## src/rtl/ceres_param.sv

```systemverilog
// ---------------------------------------------------------------------------
// ceres_param
//   Shared definitions for the UART auto-baud detector.
//   - state_e          : detector FSM states
//   - ARM_IDLE_CYCLES  : idle-high cycles required before a start bit is trusted
//   - MEAS_BITS        : bit times spanned by one measurement window
//   - MEAS_RISES       : rising edges seen inside the window for 0x55
//   - CNT_W_DEFAULT    : default width of the measurement counter
//   - round_div()      : cycles-per-window -> cycles-per-bit, rounded to nearest
// ---------------------------------------------------------------------------
package ceres_param;

  typedef enum logic [2:0] {
    ST_IDLE       = 3'd0,
    ST_ARM        = 3'd1,
    ST_WAIT_START = 3'd2,
    ST_WAIT_RISE  = 3'd3,
    ST_MEASURE    = 3'd4
  } state_e;

  localparam int ARM_IDLE_CYCLES = 16;
  localparam int MEAS_BITS       = 8;
  // 0x55 sent LSB first alternates every bit, so a window of MEAS_BITS bit
  // times after the end of the start bit contains MEAS_BITS/2 rising edges.
  localparam int MEAS_RISES      = MEAS_BITS / 2;
  localparam int DIV_SHIFT       = $clog2(MEAS_BITS);
  localparam int CNT_W_DEFAULT   = 19;

  // Adding half a divisor before the shift rounds to the nearest integer.
  function automatic logic [31:0] round_div(input logic [31:0] cycles);
    return (cycles + 32'(MEAS_BITS / 2)) >> DIV_SHIFT;
  endfunction

endpackage

```

## src/rtl/sync_ff.sv

```systemverilog
// ---------------------------------------------------------------------------
// sync_ff
//   Multi-stage flip-flop synchronizer for a single asynchronous bit.
//   Parameters : DEPTH   - number of flip-flops (>= 2)
//                RST_VAL - value every stage takes while reset is asserted
//   Ports      : clk_i   - rising-edge clock
//                rst_i   - asynchronous active-high reset
//                d_i     - asynchronous input
//                q_o     - synchronized output, DEPTH cycles of latency
// ---------------------------------------------------------------------------
module sync_ff #(
  parameter int   DEPTH   = 2,
  parameter logic RST_VAL = 1'b1
) (
  input  logic clk_i,
  input  logic rst_i,
  input  logic d_i,
  output logic q_o
);

  logic [DEPTH-1:0] stage_reg;

  always_ff @(posedge clk_i or posedge rst_i) begin
    if (rst_i) begin
      stage_reg <= {DEPTH{RST_VAL}};
    end else begin
      stage_reg <= {stage_reg[DEPTH-2:0], d_i};
    end
  end

  assign q_o = stage_reg[DEPTH-1];

endmodule

```

## src/rtl/uart_autobaud.sv

```systemverilog
// ---------------------------------------------------------------------------
// uart_autobaud
//   Measures the bit period of a 0x55 calibration byte on a raw serial line
//   and reports it as clock cycles per bit.
//   Parameters : SYNC_STAGES - rx synchronizer depth (2..4)
//                MIN_DIV     - smallest accepted cycles-per-bit result
//                CNT_W       - measurement counter width
//   Ports      : clk_i       - rising-edge clock
//                rst_i       - asynchronous active-high reset
//                en_i        - arm detection (level); dropping it aborts
//                rx_i        - raw asynchronous serial line, idle high
//                rx_o        - synchronized line for the downstream receiver
//                baud_div_o  - last accepted cycles-per-bit measurement
//                done_o      - one-cycle pulse, baud_div_o was updated
//                err_o       - one-cycle pulse, measurement rejected
//                busy_o      - FSM is not idle
// ---------------------------------------------------------------------------
module uart_autobaud
  import ceres_param::*;
#(
  parameter int          SYNC_STAGES = 2,
  parameter logic [15:0] MIN_DIV     = 16'd16,
  parameter int          CNT_W       = CNT_W_DEFAULT
) (
  input  logic        clk_i,
  input  logic        rst_i,
  input  logic        en_i,
  input  logic        rx_i,
  output logic        rx_o,
  output logic [15:0] baud_div_o,
  output logic        done_o,
  output logic        err_o,
  output logic        busy_o
);

  logic             rx_sync;
  logic             rx_q_reg;
  logic             rise;
  logic             fall;

  state_e           state_reg, state_next;
  logic [CNT_W-1:0] cnt_reg, cnt_next;
  logic [2:0]       rise_cnt_reg, rise_cnt_next;
  logic [15:0]      baud_div_reg, baud_div_next;
  logic             done_reg, done_next;
  logic             err_reg, err_next;

  logic [31:0]      meas_cycles;
  logic [31:0]      div_calc;
  logic             div_ok;
  logic             cnt_sat;

  sync_ff #(
    .DEPTH   (SYNC_STAGES),
    .RST_VAL (1'b1)
  ) u_sync (
    .clk_i (clk_i),
    .rst_i (rst_i),
    .d_i   (rx_i),
    .q_o   (rx_sync)
  );

  assign rx_o = rx_sync;

  // One extra copy of the synchronized line gives edge detection that never
  // looks at the metastable stages.
  always_ff @(posedge clk_i or posedge rst_i) begin
    if (rst_i) begin
      rx_q_reg <= 1'b1;
    end else begin
      rx_q_reg <= rx_sync;
    end
  end

  assign rise = rx_sync & ~rx_q_reg;
  assign fall = ~rx_sync & rx_q_reg;

  // The counter is cleared on the cycle of the first rising edge and counts
  // every cycle after it, so adding one includes the closing edge cycle.
  assign meas_cycles = 32'(cnt_reg) + 32'd1;
  assign div_calc    = round_div(meas_cycles);
  assign div_ok      = (div_calc >= 32'(MIN_DIV)) && (div_calc <= 32'h0000_FFFF);
  assign cnt_sat     = &cnt_reg;

  always_comb begin
    state_next    = state_reg;
    cnt_next      = cnt_reg;
    rise_cnt_next = rise_cnt_reg;
    baud_div_next = baud_div_reg;
    done_next     = 1'b0;
    err_next      = 1'b0;

    if (state_reg == ST_IDLE) begin
      cnt_next      = '0;
      rise_cnt_next = '0;
      if (en_i) begin
        state_next = ST_ARM;
      end
    end else if (!en_i) begin
      // Silent abort: no pulse, result register untouched.
      state_next    = ST_IDLE;
      cnt_next      = '0;
      rise_cnt_next = '0;
    end else begin
      case (state_reg)
        ST_ARM: begin
          if (!rx_sync) begin
            cnt_next = '0;
          end else if (cnt_reg == CNT_W'(ARM_IDLE_CYCLES - 1)) begin
            state_next = ST_WAIT_START;
            cnt_next   = '0;
          end else begin
            cnt_next = cnt_reg + 1'b1;
          end
        end

        ST_WAIT_START: begin
          if (fall) begin
            state_next = ST_WAIT_RISE;
            cnt_next   = '0;
          end
        end

        ST_WAIT_RISE: begin
          if (rise) begin
            state_next    = ST_MEASURE;
            cnt_next      = '0;
            rise_cnt_next = '0;
          end else if (cnt_sat) begin
            state_next = ST_IDLE;
            cnt_next   = '0;
            err_next   = 1'b1;
          end else begin
            cnt_next = cnt_reg + 1'b1;
          end
        end

        ST_MEASURE: begin
          if (rise && (rise_cnt_reg == 3'(MEAS_RISES - 1))) begin
            state_next    = ST_IDLE;
            cnt_next      = '0;
            rise_cnt_next = '0;
            if (div_ok) begin
              baud_div_next = div_calc[15:0];
              done_next     = 1'b1;
            end else begin
              err_next = 1'b1;
            end
          end else if (cnt_sat) begin
            state_next    = ST_IDLE;
            cnt_next      = '0;
            rise_cnt_next = '0;
            err_next      = 1'b1;
          end else begin
            cnt_next = cnt_reg + 1'b1;
            if (rise) begin
              rise_cnt_next = rise_cnt_reg + 3'd1;
            end
          end
        end

        default: begin
          state_next    = ST_IDLE;
          cnt_next      = '0;
          rise_cnt_next = '0;
        end
      endcase
    end
  end

  always_ff @(posedge clk_i or posedge rst_i) begin
    if (rst_i) begin
      state_reg    <= ST_IDLE;
      cnt_reg      <= '0;
      rise_cnt_reg <= '0;
      baud_div_reg <= '0;
      done_reg     <= 1'b0;
      err_reg      <= 1'b0;
    end else begin
      state_reg    <= state_next;
      cnt_reg      <= cnt_next;
      rise_cnt_reg <= rise_cnt_next;
      baud_div_reg <= baud_div_next;
      done_reg     <= done_next;
      err_reg      <= err_next;
    end
  end

  assign baud_div_o = baud_div_reg;
  assign done_o     = done_reg;
  assign err_o      = err_reg;
  assign busy_o     = (state_reg != ST_IDLE);

endmodule

```

## config.mk

```make
export PLATFORM = ihp-sg13g2
export DESIGN_NAME = uart_autobaud
export DESIGN_NICKNAME = d
export VERILOG_FILES = /design/src/rtl/ceres_param.sv /design/src/rtl/sync_ff.sv /design/src/rtl/uart_autobaud.sv
export SDC_FILE = /design/constraint.sdc
export NUM_CORES = 1
export LEC_CHECK = 0
export BUFFER_PORTS_ARGS = -buffer_cell sg13g2_buf_4
export CORE_MARGIN = 22
export CORE_UTILIZATION = 32
export DETAILED_ROUTE_END_ITERATION = 8
export SETUP_SLACK_MARGIN = 0.15
export SYNTH_ARGS = -nofsm -noshare
export SYNTH_HDL_FRONTEND = slang
export SYNTH_SLANG_ARGS = --single-unit
```

## constraint.sdc

```tcl
create_clock -name clk_i -period 2.16 [get_ports clk_i]
set_clock_uncertainty 0.1 [all_clocks]
set_input_delay 0.648 -clock clk_i [delete_from_list [all_inputs] [get_ports clk_i]]
set_output_delay 0.648 -clock clk_i [all_outputs]
set_load 0.02 [all_outputs]
```

# [Word level (Yosys, flattened, before mapping)]
# Cells that the tools add are included.
# W data, S select, Z words.
[word_totals] register_bits=46 latchBits=0 ram_bits=0 romBits=0 inputBits=4 output_inout_bits=20 mem_count=0
[classes] addsub=4 multipliers=0 div=0 magnitude_cmp=2 n_eq_ne=13 shift=0 muxes=38 n_bitwise=5 reduce_logical=9
[op_table] op="$mux W19" n=8
[op_table] op="$pmux W19 S4" n=1
[op_table] op="$mux W3" n=15
[op_table] op="$add A20 B3 Y21 const B" n=1
[op_table] op="$add A19 B1 Y20 const B" n=1
[op_table] op="$add A19 B1 Y19 const B" n=1
[op_table] op="$eq A19 B4 Y1 const B" n=1
[op_table] op="$reduce_and A19 Y1" n=1
[op_table] op="$ge A18 B5 Y1 const B" n=1
[op_table] op="$le A18 B16 Y1 const B" n=1
[op_table] op="$ne A4 B4 Y1 const B" n=3
[op_table] op="$pmux W3 S4" n=1
[op_table] op="$mux W1" n=11
[op_table] op="$eq A3 B2 Y1 const B" n=3
[op_table] op="$pmux W3 S3" n=1
[op_table] op="$ne A6 B6 Y1 const B" n=1
[op_table] op="$reduce_and A5 Y1" n=1
[op_table] op="$ne A4 B3 Y1 const B" n=1
[op_table] op="$reduce_and A4 Y1" n=1
[op_table] op="$add A3 B1 Y3 const B" n=1
[op_table] op="$eq A3 B1 Y1 const B" n=1
[op_table] op="$eq A3 B3 Y1 const B" n=1
[op_table] op="$logic_not A3 Y1" n=1
[op_table] op="$ne A3 B2 Y1 const B" n=1
[op_table] op="other kinds (8)" n=12

# [Longest topological paths before layout]
# Gate-level depths: netlist of the first run.
[depth] word_depth=9 mapped_depth=10

# [Hierarchy]
# Synthesis of the first run repeated with hierarchy kept, for this count alone.
[hier_totals] cells_unflattened=308 hier_area_um2=5036.8
[modules_own_cells] module="uart_autobaud" instances=1 cells_each=303 area_each_um2=4917.0 seq_area_each_um2=2155.5
[modules_own_cells] module="sync_ff" instances=1 cells_each=5 area_each_um2=119.8 seq_area_each_um2=98.0

# [Least setup slack after synthesis of the first run]
# OpenSTA, ideal clock, no wires.
[synth_timing] path_kind="reg-to-reg" start="reg cnt_reg[11]" end="reg baud_div_reg[0], in the netlist baud_div_o[0]" arrival_time_ps=1571 t_required_ps=1938 slack_ps=367 stages_incl_launch_ff=10 cell_sequence="dfrbpq_1 > nand4_1 > nor4_2 > a21oi_1 > nor4_2 > and4_1 > a21o_2 > buf_8 > buf_16 > mux2_1"
[synth_via] elab_chain_len=5 elab_cells_between_ends=6
[synth_lines] item="from (decl)" line_no="uart_autobaud.sv:42" source="logic [CNT_W-1:0] cnt_reg, cnt_next;"
[synth_lines] item="from (signal assigned)" line_no="uart_autobaud.sv:181" source="cnt_reg <= cnt_next;"
[synth_lines] item="$add A19 B1 Y20 *" line_no="uart_autobaud.sv:80" source="assign meas_cycles = 32'(cnt_reg) + 32'd1;"
[synth_lines] item="$add A20 B3 Y21 *" line_no="ceres_param.sv:31" source="return (cycles + 32'(MEAS_BITS / 2)) >> DIV_SHIFT;"
[synth_lines] item="$ge A18 B5 Y1 / $le A18 B16 Y1 (equally long branches)" line_no="uart_autobaud.sv:82" source="assign div_ok = (div_calc >= 32'(MIN_DIV)) && (div_calc <= 32'h0000_FFFF);"
[synth_lines] item="$logic_and A1 B1 Y1 *" line_no="uart_autobaud.sv:82"
[synth_lines] item="$reduce_and A5 Y1 (no source line) *"
[synth_lines] item="to (signal assigned)" line_no="uart_autobaud.sv:183" source="baud_div_reg <= baud_div_next;"
[synth_lines] item="to (decl)" line_no="uart_autobaud.sv:44" source="logic [15:0] baud_div_reg, baud_div_next;"
# Every way passes the cells marked *; elsewhere a longest branch is shown, timed or not.
# A chain may end at the register's enable or synchronous reset.

# [Final worst setup path of the first run]
[layout_timing] start="reg cnt_reg[9]" end="reg baud_div_reg[5], in the netlist baud_div_o[5]"
# The elaborated chain is that of the path after synthesis.

==> flow_summary.json, run 1 <==
{
  "hold_viol_final": 0,
  "core-area_um2": 14690,
  "floorplan.initialDensity_pct": 32.28,
  "timing.critical_path.buf_inv": 1,
  "layout.core_utilization_pct": 36.44,
  "yosys.area.top_type_share_pct": 47.53,
  "final_setup_vio_count": 0,
  "layout.nets": 341,
  "min-delay-path-class": "reg2reg",
  "clock_sink_count": 46,
  "dp_hpwl_um": 6677,
  "detail_route.wl_per_cell_um": 25.06,
  "worst_ir_drop_vdd_uv": 3641,
  "drc_errors": 0,
  "min_period_ps": 1919,
  "layout.filler_cells": 956,
  "cp_cell_sequence": "nand4_1, nor4_2, a21oi_1, nor4_2, and4_1, a21o_2, buf_4, mux2_1",
  "seqPwrFrac_pct": 69.9,
  "cell_rows": 32,
  "timing.critical_path.from_type": "flip-flop",
  "detail_route.iter0.violations": 90,
  "clock_latency_late_sink_ps": 240,
  "clock-root-buffer": "sg13g2_buf_4",
  "first_global_vias": 2255,
  "syn-mean-instance-area_um2": 16.87,
  "pre_cts_slack_ps": 155.8,
  "synth.distinct_cells": 31,
  "final.period_utilization_pct": 88.84,
  "tapcell.inserted": 0,
  "number_of_flip_flops_under_the_largest_register_name": 19,
  "switching_power_mw": 0.3074,
  "cts.path.max_buffers": 2,
  "globalRouteTotalUtil_pct": 4.293,
  "power.share.switching_pct": 17.93,
  "synth.net_count": 285,
  "slowest_delay_ps": 270,
  "required_ps": 2180,
  "rsz_0062_raised_after_global_routing": "false",
  "final_power_mw": 1.714,
  "synth_ff_type": "sg13g2_dfrbpq_1",
  "grt_start_max_net_pins": 9,
  "synth_area_um2": 4741,
  "max-cap-violations": 0,
  "power.static_leakage_nw": 604.4,
  "setup_tns_ps": 0,
  "number_of_h_tree_branching_levels": 3,
  "criticalPathCategory": "reg2reg",
  "gr_overflow_total": 0,
  "multi_input_gate_area_in_the_final_layout_um2": 2286,
  "floorplan.io_pins": 24,
  "synth_seq_cells": 46,
  "sequential_cell_area_um2": 2253,
  "slew-limit-headroom_pct": 84.42,
  "hold_buffer_count_at_cts": 0,
  "warning_count_from_the_yosys_run": 1,
  "r2r_slack_ps": 240,
  "cell_type_with_the_highest_aggregate_area_in_the_netlist": "sg13g2_dfrbpq_1",
  "ant_nets": 0,
  "synth_commonest_cells": "sg13g2_dfrbpq_1 (46), sg13g2_nor2_1 (39), sg13g2_xnor2_1 (22), sg13g2_nand2_1 (21), sg13g2_inv_1 (16)",
  "status": "finished clean",
  "finalMaxSlewViolations": 0,
  "layout-drive-gt1-share_pct": 13.95,
  "power_frac_clock_pct": 20.0,
  "gp_congestion": 0.4993,
  "worst_path_most_repeated_cell": "sg13g2_nor4_2",
  "synth_most_common_cell": "sg13g2_dfrbpq_1",
  "dpl-instance-area_um2": 5186,
  "path_clk_slew_ps": 50,
  "synthToLayoutAreaGrowth_pct": 12.90,
  "slowest_stage": "sg13g2_dfrbpq_1",
  "hold_path_cell_cnt": 0,
  "grt_antenna_before_repair": 0,
  "min_delay_worst_endpoint": "u_sync.stage_reg[1]",
  "drt-total-wl_um": 8446,
  "intPower_mw": 1.406,
  "synthTopCellsByArea": "sg13g2_dfrbpq_1 (48%), sg13g2_xnor2_1 (6.7%), sg13g2_nor2_1 (6.0%), sg13g2_mux2_1 (5.0%), sg13g2_nand2_1 (3.2%)",
  "crit_path_end_kind": "flip-flop",
  "grt_pass1_wl_um": 13640,
  "io_buffer_count": 23,
  "power.share.combinational_pct": 10.1,
  "die_w_um": 165.7,
  "rr_startpoint": "cnt_reg[9]",
  "die_area_um2": 27460,
  "via_per_inst": 6.323,
  "setup_ws_ps": 241.1,
  "powerDensity_nw_per_um2": 320.2,
  "ys_seq_area_share_pct": 47.53,
  "tritoncts": "built",
  "tritoncts.num_buffers": 9,
  "fmax_mhz": 521.1,
  "path_max_fanout": 8,
  "fp.dieH_um": 165.7,
  "max_slew.worst_pin.slew_ps": 390.8,
  "post_route_cell_area_um2": 5352,
  "number_of_cells_produced_by_synthesis": 281,
  "hold_path_startpoint": "u_sync.stage_reg[0]",
  "worst-endpoint-arrival_ps": 1940,
  "reg2reg_to": "baud_div_o[5]",
  "insertedDiodeCount": 0,
  "drv_fanout": 0,
  "vias": 2131,
  "firstDrtPassIters": 4,
  "critical-path-top-delay-family": "simple AND/OR/NAND/NOR gates",
  "reg2reg_depth": 8
}
placed cells by master, fill, tap and decap left out, drive strengths merged:
cell type / n
nand2: 21
nand3: 12
dfrbpq: 46
a21oi: 11
xnor2: 22
nor4: 11
or2: 3
a21o: 9
nand4: 10
buf: 62
nor2: 39
and2: 5
xor2: 9
or4: 1
inv: 18
nor3: 10
and3: 3
o21ai: 12
nand2b: 4
a221oi: 1
mux2: 13
nand3b: 2
nor2b: 6
or3: 3
a22oi: 3
and4: 1
per-stage QoR:
step,hold slack (ps),cells
final,101.3,337
after global routing,114.3,337
after detailed placement,92.65,324
after floorplan,83.58,281
after CTS,105.3,335
after global placement,90.83,324
cell type report:
cell class,count,share of cell area (%)
multi-input combinational,211,42.71
sequential,46,42.10
timing repair buffer,53,10.92
clock buffer,9,2.441
inverter,16,1.627
clock inverter,2,0.2034
kinds of logic after synthesis:
logic type | count (synthesis) | share of synthesized area, %
flops | 46 | 47.53
simple gates | 131 | 25.79
compound gates | 36 | 7.843
xor+xnor | 31 | 9.491
buf+inv | 24 | 4.363
mux | 13 | 4.975
worst max-delay path by stage:
stage | start | to | slack, ps | depth (start not counted)
4_1_cts | cnt_reg[0] | baud_div_o[5] | 160 | 8
3_3_place_gp | cnt_reg[3] | baud_div_o[0] | 200 | 9
2_1_floorplan | cnt_reg[11] | baud_div_o[0] | 370 | 9
6_report | cnt_reg[9] | baud_div_o[5] | 240 | 8
3_5_place_dp | cnt_reg[6] | baud_div_o[4] | 160 | 9
5_1_grt | cnt_reg[6] | baud_div_o[4] | 160 | 9
power by group through the flow:
| stage | Combinational, mW | Clock [mW] | Sequential [mW] |
|---|---|---|---|
| 2_1_floorplan | 0.113 | 0 | 1.21 |
| 3_3_place_gp | 0.171 | 0 | 1.21 |
| 3_5_place_dp | 0.175 | 0 | 1.21 |
| 4_1_cts | 0.175 | 0.352 | 1.20 |
| 5_1_grt | 0.191 | 0.384 | 1.20 |
| 6_report | 0.173 | 0.344 | 1.20 |
timing repair:
action | CTS | global route
gates cloned | 0 | 0
pin swaps | 0 | 3
setup buffers | 0 | 2
setup endpoints to repair | 7 | 8
resized for setup | 1 | 2
routing by layer:
| layer | wire (µm) | GRT usage [%] |
|---|---|---|
| Metal4 | 199 | 0 |
| Metal3 | 4282 | 7.880 |
| Metal5 | 0 | 0 |
| Metal2 | 3965 | 9.428 |
Power figures use the tool's default switching activity.
==> run 2: changes to the inputs <==
--- a/config.mk
+++ b/config.mk
@@ -6,6 +6,7 @@
 export NUM_CORES = 1
 export LEC_CHECK = 0
 export BUFFER_PORTS_ARGS = -buffer_cell sg13g2_buf_4
+export CORE_ASPECT_RATIO = 0.8
 export CORE_MARGIN = 22
 export CORE_UTILIZATION = 32
 export DETAILED_ROUTE_END_ITERATION = 8
==> run 2 against run 1 <==
Effect of this change: sequential cell count unchanged; sequential power about the same; routed wire length shrank 3.5%; combinational power about the same; critical path depth rose by 1; non-clock buffer count down 6; clock-buffer cell count unchanged; global-route usage decreased by 0.19 points; core utilization grew 0.49 points; via count down 1.4%; critical path type unchanged.
==> flow_summary.json, run 2 (same netlist as run 1, synthesis figures left out) <==
{
  "floorplan.initialDensity_pct": 32.98,
  "grt_pass1_wl_um": 12940,
  "setup_ws_ps": 233.8,
  "tritoncts.num_buffers": 9,
  "hold_buffer_count_at_cts": 0,
  "layout.core_utilization_pct": 36.93,
  "first_global_vias": 2189,
  "drc_errors": 0,
  "finalMaxSlewViolations": 0,
  "layout.nets": 335,
  "power.static_leakage_nw": 590.6,
  "tritoncts": "built",
  "globalRouteTotalUtil_pct": 4.098,
  "clock_sink_count": 46,
  "path_max_fanout": 8,
  "status": "finished clean",
  "detail_route.iter0.violations": 84,
  "hold_path_startpoint": "u_sync.stage_reg[0]",
  "required_ps": 2180,
  "layout-drive-gt1-share_pct": 15.41,
  "timing.critical_path.from_type": "flip-flop",
  "reg2reg_depth": 9,
  "fmax_mhz": 519.2,
  "slew-limit-headroom_pct": 84.57,
  "switching_power_mw": 0.3010,
  "gr_overflow_total": 0,
  "final.period_utilization_pct": 89.17,
  "max-cap-violations": 0,
  "min_delay_worst_endpoint": "u_sync.stage_reg[1]",
  "worst-endpoint-arrival_ps": 1940,
  "reg2reg_to": "baud_div_o[3]",
  "pre_cts_slack_ps": 165.9,
  "detail_route.wl_per_cell_um": 24.63,
  "tapcell.inserted": 0,
  "ant_nets": 0,
  "clock-root-buffer": "sg13g2_buf_4",
  "setup_tns_ps": 0,
  "io_buffer_count": 23,
  "synthToLayoutAreaGrowth_pct": 11.98,
  "power_frac_clock_pct": 19.8,
  "grt_start_max_net_pins": 9,
  "rsz_0062_raised_after_global_routing": "false",
  "intPower_mw": 1.402,
  "final_setup_vio_count": 0,
  "hold_viol_final": 0,
  "powerDensity_nw_per_um2": 321.0,
  "crit_path_end_kind": "flip-flop",
  "seqPwrFrac_pct": 70.0,
  "min-delay-path-class": "reg2reg",
  "path_clk_slew_ps": 40,
  "die_w_um": 180.1,
  "floorplan.io_pins": 24,
  "worst_ir_drop_vdd_uv": 2355,
  "cell_rows": 28,
  "grt_antenna_before_repair": 0,
  "rr_startpoint": "cnt_reg[9]",
  "die_area_um2": 27530,
  "fp.dieH_um": 152.9,
  "power.share.switching_pct": 17.67,
  "hold_path_cell_cnt": 0,
  "vias": 2102,
  "firstDrtPassIters": 4,
  "via_per_inst": 6.350,
  "mostFrequentLayoutCell": "sg13g2_dfrbpq_1",
  "final_power_mw": 1.704,
  "cts.path.max_buffers": 2,
  "drv_fanout": 0,
  "r2r_slack_ps": 230,
  "insertedDiodeCount": 0,
  "criticalPathCategory": "reg2reg",
  "number_of_h_tree_branching_levels": 3,
  "dp_hpwl_um": 6498,
  "power.share.combinational_pct": 10.2,
  "clock_latency_late_sink_ps": 240,
  "mostFrequentLayoutCells": "sg13g2_dfrbpq_1 (44), sg13g2_nor2_1 (39), sg13g2_buf_4 (33)",
  "min_period_ps": 1926,
  "max_slew.worst_pin.slew_ps": 386.9,
  "core-area_um2": 14380,
  "number_of_flip_flops_under_the_largest_register_name": 19,
  "drt-total-wl_um": 8152,
  "gp_congestion": 0.5056
}
[run 2: changes by cell type in the layout (fill, tap and decap cells not counted)]
cell | before | now
sg13g2_a21oi_1 | 10 | 8
sg13g2_buf_8 | 1 | 0
sg13g2_dfrbpq_2 | 0 | 2
sg13g2_dfrbpq_1 | 46 | 44
sg13g2_buf_2 | 5 | 6
sg13g2_a21oi_2 | 1 | 3
sg13g2_buf_1 | 23 | 17
[run 2: metal layers]
layer   GRT usage, %  vias to the layer above  part of all wire (%)  wire, µm
Metal3         7.759                       36                    52      4264
Metal2         8.696                      958                    46      3738
Metal1             -                     1108                     -         -
Metal5             0                        -                     0         0
Metal4             0                        0                   1.8       149
[run 2: power by group through the flow]
stage / Clock, mW / Combinational [mW] / Sequential (mW)
final: 0.338 / 0.173 / 1.19
after detailed placement: 0 / 0.174 / 1.21
after global placement: 0 / 0.170 / 1.21
after floorplan: 0 / 0.113 / 1.21
after CTS: 0.348 / 0.174 / 1.19
after global routing: 0.375 / 0.196 / 1.19
[run 2: worst max-delay path by stage]
| stage | start | slack (ps) | depth (start not counted) | endpoint |
|---|---|---|---|---|
| floorplan | cnt_reg[11] | 370 | 9 | baud_div_o[0] |
| global placement | cnt_reg[0] | 220 | 8 | baud_div_o[0] |
| detailed placement | cnt_reg[3] | 170 | 9 | baud_div_o[3] |
| CTS | cnt_reg[3] | 150 | 9 | baud_div_o[3] |
| global route | cnt_reg[9] | 120 | 9 | baud_div_o[2] |
| finish | cnt_reg[9] | 230 | 9 | baud_div_o[3] |
[run 2: stage by stage]
step	hold WS, ps	cell area (µm²)	std cells
after CTS	98.17	5249	327
after global routing	100.1	5309	331
after floorplan	83.58	4741	281
final	97.23	5309	331
after detailed placement	85.59	5108	316
after global placement	85.62	5108	316
[run 2: cell type report]
type | instances | area, µm²
multi-input cells | 211 | 2297
flip-flops and latches | 46 | 2257
repair buffers | 47 | 526.2
clock inverters | 2 | 10.89
inverters | 16 | 87.09
clock buffers | 9 | 130.6
fillers | 921 | 9068
[run 2: worst max-delay path, cell delays in order (launching register included)]
cell and delay, ps:
sg13g2_dfrbpq_1 260, sg13g2_nand4_1 160, sg13g2_buf_1 110, sg13g2_nor4_2 210, sg13g2_a21oi_2 130, sg13g2_nor4_2 170
sg13g2_and4_1 200, sg13g2_a21o_2 160, sg13g2_buf_2 130, sg13g2_mux2_1 170
[run 2: timing repair]
action | CTS | global route
gates resized for setup | 0 | 9
setup endpoints to repair | 0 | 11
setup buffers | 0 | 4
==> run 3: changes to the inputs <==
--- a/config.mk
+++ b/config.mk
@@ -5,8 +5,8 @@
 export SDC_FILE = /design/constraint.sdc
 export NUM_CORES = 1
 export LEC_CHECK = 0
-export BUFFER_PORTS_ARGS = -buffer_cell sg13g2_buf_4
-export CORE_ASPECT_RATIO = 0.8
+export ABC_CLOCK_PERIOD_IN_PS = 2160
+export BUFFER_PORTS_ARGS = -buffer_cell sg13g2_buf_2
 export CORE_MARGIN = 22
 export CORE_UTILIZATION = 32
 export DETAILED_ROUTE_END_ITERATION = 8
==> run 3 against run 2 <==
Effect of this change: global-route usage is 0.27 points higher; die area down 0.24%; clock-buffer cell count unchanged; fmax rose by 0.75%; sequential cell count unchanged; critical path type unchanged; sequential power about the same; first-iteration DRC count increased by 29%.
==> flow_summary.json, run 3 (same netlist as run 1, synthesis figures left out) <==
{
  "mostFrequentLayoutCells": "sg13g2_dfrbpq_1 (42), sg13g2_nor2_1 (39), sg13g2_buf_1 (35)",
  "insertedDiodeCount": 0,
  "hold_viol_final": 0,
  "core-area_um2": 14690,
  "finalMaxSlewViolations": 0,
  "via_per_inst": 6.228,
  "detail_route.wl_per_cell_um": 24.90,
  "tritoncts.num_buffers": 9,
  "status": "finished clean",
  "number_of_flip_flops_under_the_largest_register_name": 19,
  "timing.critical_path.buf_inv": 2,
  "fmax_mhz": 523.0,
  "tapcell.inserted": 0,
  "rsz_0062_raised_after_global_routing": "false",
  "drc_errors": 0,
  "max-cap-violations": 0,
  "layout.filler_cells": 965,
  "globalRouteTotalUtil_pct": 4.371,
  "clock-root-buffer": "sg13g2_buf_4",
  "grt_start_max_net_pins": 9,
  "holdWs_ps": 95.94,
  "dpl-instance-area_um2": 5064,
  "sequential_cell_area_um2": 2261,
  "worst_ir_drop_vdd_uv": 3816,
  "grt_antenna_before_repair": 0,
  "criticalPathCategory": "reg2reg",
  "die_w_um": 165.7,
  "slowest_stage": "sg13g2_dfrbpq_1",
  "min_period_ps": 1912,
  "max_slew.worst_pin.slew_ps": 301.4,
  "cp_cell_sequence": "nand4_1, buf_4, nor4_2, nand3_1, a221oi_1, and4_1, a21o_2, buf_4, mux2_1",
  "ant_nets": 0,
  "setup_tns_ps": 0,
  "path_max_fanout": 8,
  "grt_pass1_wl_um": 13770,
  "drv_fanout": 0,
  "gr_overflow_total": 0,
  "layout.nets": 351,
  "clock_sink_count": 46,
  "mostFrequentLayoutCell": "sg13g2_dfrbpq_1",
  "powerDensity_nw_per_um2": 319.1,
  "critical-path-top-delay-family": "simple AND/OR/NAND/NOR gates",
  "die_area_um2": 27460,
  "slowest_delay_ps": 240,
  "path_clk_slew_ps": 50,
  "detail_route.iter0.violations": 108,
  "vias": 2161,
  "final.period_utilization_pct": 88.51,
  "layout-drive-gt1-share_pct": 14.12,
  "worst_path_most_repeated_cell": "sg13g2_buf_4",
  "timing.critical_path.from_type": "flip-flop",
  "clock_latency_late_sink_ps": 230,
  "gp_congestion": 0.4941,
  "required_ps": 2180,
  "tritoncts": "built",
  "post_route_cell_area_um2": 5320,
  "final_setup_vio_count": 0,
  "cts.path.max_buffers": 2,
  "min-delay-path-class": "reg2reg",
  "floorplan.initialDensity_pct": 32.28,
  "power.static_leakage_nw": 602.9,
  "layout.core_utilization_pct": 36.22,
  "io_buffer_count": 23,
  "first_global_vias": 2266,
  "fp.dieH_um": 165.7,
  "multi_input_gate_area_in_the_final_layout_um2": 2286,
  "synthToLayoutAreaGrowth_pct": 12.21,
  "number_of_h_tree_branching_levels": 3,
  "cell_rows": 32,
  "hold_buffer_count_at_cts": 0,
  "crit_path_end_kind": "flip-flop",
  "drt-total-wl_um": 8639,
  "worst-endpoint-arrival_ps": 1930,
  "firstDrtPassIters": 4,
  "slew-limit-headroom_pct": 87.98,
  "floorplan.io_pins": 24,
  "dp_hpwl_um": 6747
}
[run 3: changes by cell type in the layout (fill, tap and decap cells not counted), sizes merged]
| cell | previous run | this run |
|---|---|---|
| buf | 56 | 72 |
[run 3: final timing paths]
check	startpoint	end	slack [ps]	cells past startpoint
min in group asynchronous	rst_i	rise_cnt_reg[1]	670	2
max in group asynchronous	rst_i	cnt_reg[1]	910	4
setup reg to reg	cnt_reg[5]	baud_div_o[0]	250	9
setup / recovery	cnt_reg[5]	baud_div_o[0]	250	9
hold / removal	u_sync.stage_reg[0]	u_sync.stage_reg[1]	100	0
hold reg to reg	u_sync.stage_reg[0]	u_sync.stage_reg[1]	100	0
[run 3: report_power, final]
group / switching [mW] / internal [mW]
Combinational: 0.101 / 0.0655
Clock: 0.180 / 0.156
Sequential: 0.0164 / 1.18
[run 3: timing repair]
action / in CTS / in global routing
endpoints found under the hold margin: 0 / 0
resized for setup: 0 / 7
setup buffers: 3 / 8
setup endpoints to repair: 8 / 8
pin swaps: 2 / 5
[run 3: final cells by class]
cell class | instances | share of cell area [%]
clock buffer | 9 | 2.456
timing repair buffer | 63 | 10.23
inverter | 16 | 1.637
clock inverter | 2 | 0.2046
sequential | 46 | 42.50
multi-input combinational | 211 | 42.97
[run 3: layer usage]
layer	routed length [µm]	vias up	part of all wire (%)	track usage, %
Metal1	-	1136	-	-
Metal5	0	-	0	0
Metal3	4203	56	49	7.805
Metal2	4092	969	47	9.836
Metal4	344	0	4.0	0.04885
[run 3: through the flow]
stage / setup slack, ps / instances / power (mW)
detailed placement: 84.11 / 325 / 1.376
finish: 248.1 / 347 / 1.697
floorplan: 366.8 / 281 / 1.323
global route: 154.2 / 347 / 1.757
CTS: 180.1 / 339 / 1.716
global placement: 146.6 / 325 / 1.374
